==> src/rtl/scene_read_arbiter_if.sv <==
// scene_read_arbiter_if
//   Request/response bundle between the ray-pipeline requesters and the
//   scene-memory read arbiter.
//   Signals:
//     req_valid    requester -> arbiter  request pending, held until gnt
//     req_is_light requester -> arbiter  1 = light read, 0 = geometry read
//     req_addr     requester -> arbiter  packed addresses, i at [i*ADDR_W +: ADDR_W]
//     gnt          arbiter -> requester  one-cycle one-hot grant
//     resp_valid   arbiter -> requester  one-cycle one-hot response strobe
//     resp_light   arbiter -> requester  light data (light reads)
//     resp_geo     arbiter -> requester  geometry data (geometry reads)
//     resp_stale   arbiter -> requester  mem_ready dropped while the read was in flight
//   Modports: master = requester side, slave = arbiter side.
interface scene_read_arbiter_if #(
  parameter int NUM_REQ        = 4,
  parameter int ADDR_W         = 8,
  parameter int LIGHT_W        = 16,
  parameter int GEOMETRY_WIDTH = 24
);
  logic [NUM_REQ-1:0]        req_valid;
  logic [NUM_REQ-1:0]        req_is_light;
  logic [NUM_REQ*ADDR_W-1:0] req_addr;
  logic [NUM_REQ-1:0]        gnt;
  logic [NUM_REQ-1:0]        resp_valid;
  logic [LIGHT_W-1:0]        resp_light;
  logic [GEOMETRY_WIDTH-1:0] resp_geo;
  logic                      resp_stale;

  modport master (
    output req_valid, req_is_light, req_addr,
    input  gnt, resp_valid, resp_light, resp_geo, resp_stale
  );

  modport slave (
    input  req_valid, req_is_light, req_addr,
    output gnt, resp_valid, resp_light, resp_geo, resp_stale
  );
endinterface

==> src/rtl/scene_read_arbiter.sv <==
// scene_read_arbiter
//   Shares the scene-memory light/geometry read ports between NUM_REQ
//   ray-pipeline requesters, one read in flight at a time. Arbitration is
//   round-robin; no read is issued until mem_ready. controller_busy tells the
//   processor to hold scene-update instructions while reads are pending.
//   Build option: define SCENE_ARB_FIXED_PRIO_EN for fixed priority (lowest
//   index wins, no round-robin pointer); undefined gives round-robin.
//   Ports:
//     clk_100mhz          in   system clock
//     rst_n               in   asynchronous active-low reset
//     mem_ready           in   scene memory initialised
//     bus                 slave modport of scene_read_arbiter_if (requesters)
//     cur_light           in   light read data, READ_LATENCY cycles after address
//     cur_geo             in   geometry read data, READ_LATENCY cycles after address
//     light_read_addr     out  light read address to the processor
//     geometry_read_addr  out  geometry read address to the processor
//     controller_busy     out  read pending or in flight
module scene_read_arbiter #(
  parameter int NUM_REQ        = 4,
  parameter int READ_LATENCY   = 2,
  parameter int ADDR_W         = 8,
  parameter int LIGHT_ADDR_W   = 4,
  parameter int GEO_ADDR_W     = 6,
  parameter int LIGHT_W        = 16,
  parameter int GEOMETRY_WIDTH = 24
) (
  input  logic                      clk_100mhz,
  input  logic                      rst_n,
  input  logic                      mem_ready,
  scene_read_arbiter_if.slave       bus,
  input  logic [LIGHT_W-1:0]        cur_light,
  input  logic [GEOMETRY_WIDTH-1:0] cur_geo,
  output logic [LIGHT_ADDR_W-1:0]   light_read_addr,
  output logic [GEO_ADDR_W-1:0]     geometry_read_addr,
  output logic                      controller_busy
);
  localparam int IDX_W = $clog2(NUM_REQ);
  localparam int CNT_W = $clog2(READ_LATENCY + 1);
  localparam logic [IDX_W-1:0] LAST_IDX = IDX_W'(NUM_REQ - 1);

  typedef enum logic [1:0] {IDLE, ISSUE, WAIT, RESP} state_t;

  state_t                    state_r, state_s;
  logic [IDX_W-1:0]          win_r, win_s;
  logic                      kind_r, kind_s;
  logic [CNT_W-1:0]          cnt_r, cnt_s;
  logic                      stale_r, stale_s;
  logic [NUM_REQ-1:0]        gnt_r, gnt_s;
  logic [NUM_REQ-1:0]        resp_valid_r, resp_valid_s;
  logic                      resp_stale_r, resp_stale_s;
  logic [LIGHT_W-1:0]        resp_light_r, resp_light_s;
  logic [GEOMETRY_WIDTH-1:0] resp_geo_r, resp_geo_s;
  logic [LIGHT_ADDR_W-1:0]   light_addr_r, light_addr_s;
  logic [GEO_ADDR_W-1:0]     geo_addr_r, geo_addr_s;

  logic                      found_s;
  logic [IDX_W-1:0]          pick_s;
  logic [IDX_W-1:0]          cand_s;
  logic [ADDR_W-1:0]         addr_arr_s [NUM_REQ];
  logic [ADDR_W-1:0]         sel_addr_s;
  logic                      unused_addr_s;

`ifndef SCENE_ARB_FIXED_PRIO_EN
  localparam logic [IDX_W:0] NUM_REQ_V = (IDX_W + 1)'(NUM_REQ);
  logic [IDX_W-1:0]          rr_ptr_r, rr_ptr_s;
  logic [IDX_W:0]            sum_s;
`endif

  // Unpack the requester address bus into one word per requester.
  for (genvar i = 0; i < NUM_REQ; i++) begin : g_addr
    assign addr_arr_s[i] = bus.req_addr[i*ADDR_W +: ADDR_W];
  end

  assign sel_addr_s = addr_arr_s[pick_s];
  // Only the low bits of the selected address reach the memory ports.
  assign unused_addr_s = ^sel_addr_s;

  // Winner search: first valid requester starting at the round-robin pointer.
  always_comb begin
    found_s = 1'b0;
    pick_s  = '0;
    cand_s  = '0;
`ifndef SCENE_ARB_FIXED_PRIO_EN
    sum_s   = '0;
`endif
    for (int k = 0; k < NUM_REQ; k++) begin
`ifdef SCENE_ARB_FIXED_PRIO_EN
      cand_s = IDX_W'(k);
`else
      sum_s  = {1'b0, rr_ptr_r} + (IDX_W + 1)'(k);
      cand_s = (sum_s >= NUM_REQ_V) ? IDX_W'(sum_s - NUM_REQ_V) : sum_s[IDX_W-1:0];
`endif
      if (!found_s && bus.req_valid[cand_s]) begin
        found_s = 1'b1;
        pick_s  = cand_s;
      end else begin
        found_s = found_s;
      end
    end
  end

  // Next-state and next-output logic for the read FSM.
  always_comb begin
    state_s      = state_r;
    win_s        = win_r;
    kind_s       = kind_r;
    cnt_s        = cnt_r;
    stale_s      = stale_r;
    gnt_s        = '0;
    resp_valid_s = '0;
    resp_stale_s = 1'b0;
    resp_light_s = resp_light_r;
    resp_geo_s   = resp_geo_r;
    light_addr_s = light_addr_r;
    geo_addr_s   = geo_addr_r;
`ifndef SCENE_ARB_FIXED_PRIO_EN
    rr_ptr_s     = rr_ptr_r;
`endif
    case (state_r)
      IDLE: begin
        if (mem_ready && found_s) begin
          state_s        = ISSUE;
          win_s          = pick_s;
          kind_s         = bus.req_is_light[pick_s];
          stale_s        = 1'b0;
          gnt_s[pick_s]  = 1'b1;
          // Only the requested kind's address moves; the other port keeps its value.
          if (bus.req_is_light[pick_s]) begin
            light_addr_s = sel_addr_s[LIGHT_ADDR_W-1:0];
          end else begin
            geo_addr_s   = sel_addr_s[GEO_ADDR_W-1:0];
          end
        end else begin
          state_s = IDLE;
        end
      end
      ISSUE: begin
        state_s = WAIT;
        cnt_s   = CNT_W'(READ_LATENCY);
        stale_s = stale_r | ~mem_ready;
      end
      WAIT: begin
        cnt_s = cnt_r - CNT_W'(1);
        // Counter hits zero on this edge: data is valid now.
        if (cnt_r == CNT_W'(1)) begin
          state_s             = RESP;
          resp_valid_s[win_r] = 1'b1;
          resp_stale_s        = stale_r | ~mem_ready;
          stale_s             = 1'b0;
          if (kind_r) begin
            resp_light_s = cur_light;
          end else begin
            resp_geo_s   = cur_geo;
          end
        end else begin
          stale_s = stale_r | ~mem_ready;
        end
      end
      RESP: begin
        state_s = IDLE;
`ifndef SCENE_ARB_FIXED_PRIO_EN
        // The requester just served goes to the back of the line.
        rr_ptr_s = (win_r == LAST_IDX) ? '0 : win_r + IDX_W'(1);
`endif
      end
      default: begin
        state_s = IDLE;
      end
    endcase
  end

  // State and output registers.
  always_ff @(posedge clk_100mhz or negedge rst_n) begin
    if (!rst_n) begin
      state_r      <= IDLE;
      win_r        <= '0;
      kind_r       <= 1'b0;
      cnt_r        <= '0;
      stale_r      <= 1'b0;
      gnt_r        <= '0;
      resp_valid_r <= '0;
      resp_stale_r <= 1'b0;
      resp_light_r <= '0;
      resp_geo_r   <= '0;
      light_addr_r <= '0;
      geo_addr_r   <= '0;
`ifndef SCENE_ARB_FIXED_PRIO_EN
      rr_ptr_r     <= '0;
`endif
    end else begin
      state_r      <= state_s;
      win_r        <= win_s;
      kind_r       <= kind_s;
      cnt_r        <= cnt_s;
      stale_r      <= stale_s;
      gnt_r        <= gnt_s;
      resp_valid_r <= resp_valid_s;
      resp_stale_r <= resp_stale_s;
      resp_light_r <= resp_light_s;
      resp_geo_r   <= resp_geo_s;
      light_addr_r <= light_addr_s;
      geo_addr_r   <= geo_addr_s;
`ifndef SCENE_ARB_FIXED_PRIO_EN
      rr_ptr_r     <= rr_ptr_s;
`endif
    end
  end

  assign bus.gnt            = gnt_r;
  assign bus.resp_valid     = resp_valid_r;
  assign bus.resp_stale     = resp_stale_r;
  assign bus.resp_light     = resp_light_r;
  assign bus.resp_geo       = resp_geo_r;
  assign light_read_addr    = light_addr_r;
  assign geometry_read_addr = geo_addr_r;
  // Busy as soon as anyone asks, so the processor never races a pending read.
  assign controller_busy    = (state_r != IDLE) | (|bus.req_valid);
endmodule

==> src/flat_wrapper.sv <==
// flat-port wrapper written by rule: the top's interface ports become plain ports
module scene_read_arbiter_flat 
#(
  parameter int NUM_REQ        = 4,
  parameter int READ_LATENCY   = 2,
  parameter int ADDR_W         = 8,
  parameter int LIGHT_ADDR_W   = 4,
  parameter int GEO_ADDR_W     = 6,
  parameter int LIGHT_W        = 16,
  parameter int GEOMETRY_WIDTH = 24
)
  (clk_100mhz, rst_n, mem_ready, cur_light, cur_geo, light_read_addr, geometry_read_addr, controller_busy, bus_req_valid, bus_req_is_light, bus_req_addr, bus_gnt, bus_resp_valid, bus_resp_light, bus_resp_geo, bus_resp_stale);
  scene_read_arbiter_if #(.NUM_REQ(NUM_REQ), .ADDR_W(ADDR_W), .LIGHT_W(LIGHT_W), .GEOMETRY_WIDTH(GEOMETRY_WIDTH)) bus_i ();
  input  logic clk_100mhz;
  input  logic rst_n;
  input  logic mem_ready;
  input  logic [LIGHT_W-1:0] cur_light;
  input  logic [GEOMETRY_WIDTH-1:0] cur_geo;
  output logic [LIGHT_ADDR_W-1:0] light_read_addr;
  output logic [GEO_ADDR_W-1:0] geometry_read_addr;
  output logic controller_busy;
  input wire logic [$bits(bus_i.req_valid)-1:0] bus_req_valid;
  input wire logic [$bits(bus_i.req_is_light)-1:0] bus_req_is_light;
  input wire logic [$bits(bus_i.req_addr)-1:0] bus_req_addr;
  output wire logic [$bits(bus_i.gnt)-1:0] bus_gnt;
  output wire logic [$bits(bus_i.resp_valid)-1:0] bus_resp_valid;
  output wire logic [$bits(bus_i.resp_light)-1:0] bus_resp_light;
  output wire logic [$bits(bus_i.resp_geo)-1:0] bus_resp_geo;
  output wire logic [$bits(bus_i.resp_stale)-1:0] bus_resp_stale;
  assign bus_i.req_valid = bus_req_valid;
  assign bus_i.req_is_light = bus_req_is_light;
  assign bus_i.req_addr = bus_req_addr;
  assign bus_gnt = bus_i.gnt;
  assign bus_resp_valid = bus_i.resp_valid;
  assign bus_resp_light = bus_i.resp_light;
  assign bus_resp_geo = bus_i.resp_geo;
  assign bus_resp_stale = bus_i.resp_stale;
  scene_read_arbiter #(.NUM_REQ(NUM_REQ), .READ_LATENCY(READ_LATENCY), .ADDR_W(ADDR_W), .LIGHT_ADDR_W(LIGHT_ADDR_W), .GEO_ADDR_W(GEO_ADDR_W), .LIGHT_W(LIGHT_W), .GEOMETRY_WIDTH(GEOMETRY_WIDTH)) u_core (.clk_100mhz(clk_100mhz), .rst_n(rst_n), .mem_ready(mem_ready), .bus(bus_i), .cur_light(cur_light), .cur_geo(cur_geo), .light_read_addr(light_read_addr), .geometry_read_addr(geometry_read_addr), .controller_busy(controller_busy));
endmodule
==> config.mk <==
export PLATFORM = ihp-sg13g2
export DESIGN_NAME = scene_read_arbiter_flat
export DESIGN_NICKNAME = d
export VERILOG_FILES = /design/src/rtl/scene_read_arbiter_if.sv /design/src/rtl/scene_read_arbiter.sv /design/src/flat_wrapper.sv
export SDC_FILE = /design/constraint.sdc
export NUM_CORES = 1
export LEC_CHECK = 0
export BUFFER_PORTS_ARGS = -buffer_cell sg13g2_buf_2
export CAP_MARGIN = 40
export CORE_UTILIZATION = 38
export DETAILED_ROUTE_END_ITERATION = 8
export GPL_ROUTABILITY_DRIVEN = 0
export GPL_TIMING_DRIVEN = 0
export PLACE_DENSITY = 0.66
export SYNTH_ARGS = -nofsm -noshare
export SYNTH_HDL_FRONTEND = slang
export SYNTH_SLANG_ARGS = --single-unit
==> constraint.sdc <==
create_clock -name clk_100mhz -period 1.25 [get_ports clk_100mhz]
set_input_delay 0.125 -clock clk_100mhz [delete_from_list [all_inputs] [get_ports clk_100mhz]]
set_output_delay 0.125 -clock clk_100mhz [all_outputs]
set_load 0.02 [all_outputs]
==> results of run 1 <==
## sequential cells by signal (all words and copies together), names as in the netlist, 2 cells and up
signal                     flops
u_core.win_r                   2
u_core.bus.resp_light         16
u_core.bus.resp_geo           24
u_core.geometry_read_addr      6
u_core.rr_ptr_r                2
u_core.bus.gnt                 4
u_core.light_read_addr         4
u_core.state_r                 2
u_core.bus.resp_valid          4
u_core.cnt_r                   2
## metal layers
| layer | part of all wire | track usage | up-vias |
|---|---|---|---|
| Metal5 | 0.0014 | 0 | - |
| Metal4 | 0.023 | 0.00406 | 6 |
| Metal3 | 0.44 | 0.122 | 53 |
| Metal2 | 0.53 | 0.191 | 1197 |
| Metal1 | - | - | 1301 |
## power breakdown
part           switching, µW  internal [µW]
clock network            622            989
logic                   1450           1680
registers                397           4360
## logic make-up after synthesis
kind of cell,Yosys count,share of synthesized area
AO/OA/AOI/OAI,14,0.0272
buffers and inverters,17,0.0364
AND/OR/NAND/NOR,50,0.0831
multiplexers,59,0.221
flip-flops,69,0.627
XOR/XNOR,2,0.00539
## layout make-up
class	count	area, µm²	area share
Timing Repair Buffer	214	2340	0.283
Multi-Input combinational cell	125	1860	0.225
Clock buffer	17	392	0.0475
Buffer	11	189	0.0229
Inverter	5	27.2	0.00330
Clock inverter	11	59.9	0.00726
Sequential cell	69	3390	0.410
## worst max-delay path by stage
| stage | depth (start not counted) | slack, ns | startpoint | to |
|---|---|---|---|---|
| after floorplan | 8 | 0.007 | u_core.rr_ptr_r[1] | u_core.geometry_read_addr[0] |
| after global placement | 6 | -0.16 | u_core.rr_ptr_r[1] | u_core.light_read_addr[0] |
| final | 9 | -0.18 | u_core.rr_ptr_r[1] | u_core.geometry_read_addr[1] |
| after detailed placement | 9 | -0.47 | u_core.state_r[1] | u_core.bus.resp_geo[17] |
| after CTS | 9 | -0.13 | u_core.rr_ptr_r[1] | u_core.geometry_read_addr[1] |
| after global routing | 9 | -0.24 | u_core.rr_ptr_r[1] | u_core.geometry_read_addr[1] |
## per-stage QoR
step	setup TNS (ns)	util	worst slack [ns]	instances
final	-1.49	0.594	-0.176	452
after detailed placement	-14.80	0.485	-0.471	363
after global routing	-2.18	0.594	-0.241	452
after floorplan	0	-	0.00652	211
after global placement	-2.04	0.476	-0.163	345
after CTS	-1.05	0.590	-0.133	449
## timing repair
item	in CTS	in global routing
endpoints found under the hold margin	40	0
pin swaps	9	3
hold buffers	40	0
resized for setup	34	5
setup endpoints to repair	47	42
setup buffers	18	4
## critical path, stage by stage, from the launching register on
cell and delay, ns:
dfrbpq_2 0.21, mux2_1 0.17, o21ai_1 0.13, buf_1 0.12, nor2_2 0.07, buf_1 0.09
nor4_2 0.12, or4_1 0.15, buf_8 0.09, mux2_1 0.16
## cells in the final DEF, fill, tap and decap left out, drive strengths merged, types with 3 or more instances in the layout
cell,Yosys,routed
nor2b,3,3
nor2,9,9
nor4,4,4
dfrbpq,69,69
dlygate4sd3,0,40
buf,12,202
nand2b,4,4
nand3,4,4
inv,5,16
a22oi,3,3
mux2,53,53
mux4,6,6
nand2,11,11
o21ai,7,7
nor3,8,8
or2,3,3
==> flow_summary.yaml, run 1 <==
run_status:
  status: "finished, violations left"
  violations: "max-fanout violations, negative setup slack"
finish:
  final_area_mm2: 0.00825
  fillers: 666
  drive_above_1_share: 0.412
  fin_nets: 526
  synthToLayoutAreaGrowth_pct: 53.0
  n_antenna_cell: 0
timing:
  setup_violations: 10
  hold_ws_ns: 0.0575
  relSlewSlack: 0.906
  maxSlewViolCount: 0
  layout_min_cycle_time_ns: 1.43
  hold_viol_final: 0
  worst_pin_slew_ns: 0.236
  clock_skew_ns: 0.00356
  finalCritPeriodShare: 1.14
  worst_slack_ns: -0.176
  max_freq_mhz: 701
  rsz0062_at_grt: "yes"
  drv_fanout: 1
min_path:
  hold_path_depth: 4
  hold_path.class: "primary input to flop"
  worstHoldStart: "mem_ready"
  holdPathEnd: "u_core.stale_r"
yosys:
  seq_area_frac_synth: 0.627
  ys_top_cells_by_area: "dfrbpq_1 (63%), mux2_1 (18%), mux4_1 (4.2%)"
  syn_nets: 294
  yosysTopAreaCellShare: 0.627
  yosysTopAreaCell: "dfrbpq_1"
  ys_ff_latch: 69
  ys.warnings.count: 1
  netlist_area_mm2: 0.00539
  syn_avg_cell_area_um2: 25.5
  syn_inst: 211
  yosysMostFrequentCell: "dfrbpq_1"
  synth-main-ff-cell: "dfrbpq_1"
  synth_cell_types: 28
  netlist_top_cells_count: "dfrbpq_1 (69), mux2_1 (53), nand2_1 (11), nor3_1 (8)"
clock_tree:
  cts-root-buf: "buf_4"
  cts_tree: "built"
  cts.sinks: 69
  cts_buffer_depth: 2
  htreeDepth: 4
  clk_latency_ns: 0.33
  path_clk_slew_ns: 0.03
  cts_buffers: 17
place:
  dp_hpwl_mm: 9.27
  dpl_cell_area_mm2: 0.00674
  port_buffers: 134
worst_setup_path:
  worstReg2RegEnd: "u_core.geometry_read_addr[1]"
  path_class: "flop to flop"
  r2r-start: "u_core.rr_ptr_r[1]"
  crit_fanout: 6
  end_kind: "flop"
  r2r_slack_ns: -0.18
  startpoint_type: "flop"
  reg2reg_depth: 9
  crit_required_ns: 1.46
  worstPathArrival_ns: 1.63
drt:
  wire_per_inst_um: 31.1
  wl_metal4_um: 323
  ant_nets: 0
  wl_metal3_mm: 6.25
  drc: 0
  viasPerCell: 5.66
  vias: 2557
  drt_iter0_markers: 117
  dr.pass1.iters: 4
  wl_mm: 14.1
  drt-metal2-wl_mm: 7.46
global_route:
  grt_pass1_vias: 2651
  grt_pass1_wl_mm: 19.9
  grt_overflow_total: 0
  antenna_found_initial: 0
  grt_max_degree: 17
  grt_usage: 0.0771
die:
  fp.dieArea_mm2: 0.0237
  rows: 31
  taps: 0
  core_area_mm2: 0.0139
  io_pins: 143
  die_x_um: 154
  dieHeight_um: 154
  start_util: 0.388
run:
  max-cap-violations: 0
pwr:
  power_uw: 9500
  powerDensity_mw_per_mm2: 1150
  ir_drop_mv: 11.4
  p_leak_uw: 0.437
Note: power is estimated with default switching activity, not from simulation.
==> run 2, diff against run 1 <==
--- a/config.mk
+++ b/config.mk
@@ -7,3 +7,3 @@
 export LEC_CHECK = 0
-export BUFFER_PORTS_ARGS = -buffer_cell sg13g2_buf_2
+export BUFFER_PORTS_ARGS = -buffer_cell sg13g2_buf_1
 export CAP_MARGIN = 40
--- a/constraint.sdc
+++ b/constraint.sdc
@@ -3,2 +3,2 @@
 set_output_delay 0.125 -clock clk_100mhz [all_outputs]
-set_load 0.02 [all_outputs]
+set_load 0.005 [all_outputs]
==> run 2 against run 1 <==
The run still ends with max-fanout violations, negative setup slack unresolved. Via count shrank 3.6%. Final cell count down 0.44%. Maximum frequency up 6.5%. Utilization is 1.2 points lower. Largest power group unchanged. Highest routed layer unchanged.
==> flow_summary.yaml, run 2 (synthesis results as in run 1) <==
worst_setup_path:
  end_kind: "flop"
  crit_required_ns: 1.46
  worstReg2RegEnd: "u_core.geometry_read_addr[2]"
  startpoint_type: "flop"
  crit_fanout: 6
  path_class: "flop to flop"
  r2r-start: "u_core.rr_ptr_r[1]"
  reg2reg_depth: 9
  worstPathArrival_ns: 1.55
  r2r_slack_ns: -0.09
timing:
  worst_slack_ns: -0.0880
  max_freq_mhz: 747
  hold_viol_final: 0
  finalCritPeriodShare: 1.07
  worst_pin_slew_ns: 0.242
  rsz0062_at_grt: "yes"
  maxSlewViolCount: 0
  layout_min_cycle_time_ns: 1.34
  clock_skew_ns: 0.00397
  tns_ns: -0.838
  drv_fanout: 1
  relSlewSlack: 0.903
  setup_violations: 10
finish:
  regArea_mm2: 0.00339
  fillers: 691
  n_antenna_cell: 0
  fin_nets: 524
  fin_util: 0.582
  final_area_mm2: 0.00809
  synthToLayoutAreaGrowth_pct: 50.0
  drive_above_1_share: 0.120
  layout.cells.non_filler: 450
  final_common_cell: "buf_1"
  multi_input_area_mm2: 0.00185
  largest_register_ff_count: 24
  final_cell_mix: "buf_1 (157), dfrbpq_1 (66), mux2_1 (53)"
pwr:
  seq_power_share: 0.538
  ir_drop_mv: 16.1
  p_int_uw: 6900
  p_leak_uw: 0.437
  switching_share: 0.221
  combPwrFrac: 0.281
  powerDensity_mw_per_mm2: 1100
  power.net_switching_uw: 1960
  pwr-share-clk: 0.181
clock_tree:
  cts_buffer_depth: 2
  clk_latency_ns: 0.33
  path_clk_slew_ns: 0.03
  cts-root-buf: "buf_4"
  cts_buffers: 17
  cts.sinks: 69
  htreeDepth: 4
  cts_tree: "built"
global_route:
  grt_overflow_total: 0
  grt_usage: 0.0777
  grt_pass1_vias: 2651
  antenna_found_initial: 0
  grt_max_degree: 17
  grt_pass1_wl_mm: 20.2
drt:
  vias: 2464
  ant_nets: 0
  dr.pass1.iters: 4
  drc: 0
  wl_metal3_mm: 6.04
  wire_per_inst_um: 30.0
  drt_iter0_markers: 103
  wl_mm: 13.5
  drt-metal2-wl_mm: 7.08
  top_layer: "Metal5"
  wl_metal4_um: 355
  viasPerCell: 5.48
min_path:
  worstHoldStart: "mem_ready"
  hold_path.class: "primary input to flop"
  hold_path_depth: 4
  holdPathEnd: "u_core.stale_r"
place:
  dp_hpwl_mm: 9.09
  placedCellCount: 364
  dpl_cell_area_mm2: 0.00650
  port_buffers: 134
die:
  core_area_mm2: 0.0139
  fp.dieArea_mm2: 0.0237
  taps: 0
  start_util: 0.388
  rows: 31
  io_pins: 143
  dieHeight_um: 154
  die_x_um: 154
run_status:
  violations: "max-fanout violations, negative setup slack"
  status: "finished, violations left"
run:
  max-cap-violations: 0
==> run 2: changes by cell type in the layout (fill, tap and decap cells not counted), sizes merged <==
cell | before | now
buf | 202 | 200
==> run 2: per-stage QoR <==
step | power [µW] | hold WS, ns | setup slack, ns
finish | 8860 | 0.0602 | -0.0880
global route | 9290 | 0.0551 | -0.214
CTS | 8770 | 0.00116 | -0.0921
detailed placement | 6800 | 0.308 | -0.471
global placement | 6720 | 0.298 | -0.762
floorplan | 5920 | 0.222 | 0.00652
==> run 2: critical path, cell delays in order, from the launching register on <==
cell	delay, ns
dfrbpq_2	0.22
mux2_1	0.17
o21ai_1	0.10
buf_1	0.10
nor2_2	0.06
buf_2	0.09
nor4_2	0.09
or4_1	0.13
buf_8	0.09
mux2_1	0.15
==> run 2: power by group through the flow <==
stage / sequential (µW) / combinational (µW) / clock (µW)
global placement: 4720 / 2000 / 0
CTS: 4720 / 2410 / 1630
finish: 4760 / 2490 / 1610
detailed placement: 4740 / 2060 / 0
floorplan: 4700 / 1230 / 0
global route: 4840 / 2710 / 1740
==> run 2: worst max path at each step <==
stage / startpoint / end / slack [ns] / depth (start not counted)
after global routing: u_core.rr_ptr_r[1] / u_core.geometry_read_addr[3] / -0.21 / 10
after floorplan: u_core.rr_ptr_r[1] / u_core.geometry_read_addr[0] / 0.007 / 8
final: u_core.rr_ptr_r[1] / u_core.geometry_read_addr[2] / -0.09 / 9
after CTS: u_core.rr_ptr_r[1] / u_core.geometry_read_addr[2] / -0.09 / 9
after global placement: rst_n / u_core.geometry_read_addr[0] / -0.76 / 1
after detailed placement: u_core.state_r[1] / u_core.bus.resp_geo[19] / -0.47 / 9
==> run 2: area by class of cell <==
class,instances,share of cell area
clock inverter,11,0.00740
clock buffer,17,0.0485
multi-input combinational,125,0.228
inverter,5,0.00337
sequential,69,0.419
timing repair buffer,212,0.270
buffer,11,0.0233
==> run 2: what timing repair did <==
| action | 4_1_cts | 5_1_grt |
|---|---|---|
| gates resized for setup | 34 | 11 |
| endpoints found under the hold margin | 39 | 1 |
| setup buffers | 18 | 1 |
| hold buffers | 39 | 1 |
| pin swaps | 10 | 5 |
| setup endpoints to repair | 47 | 42 |
==> run 2: metal layers <==
layer,GRT usage,vias to the layer above
Metal5,0,-
Metal2,0.193,1125
Metal3,0.121,44
Metal4,0.00541,4
Metal1,-,1291
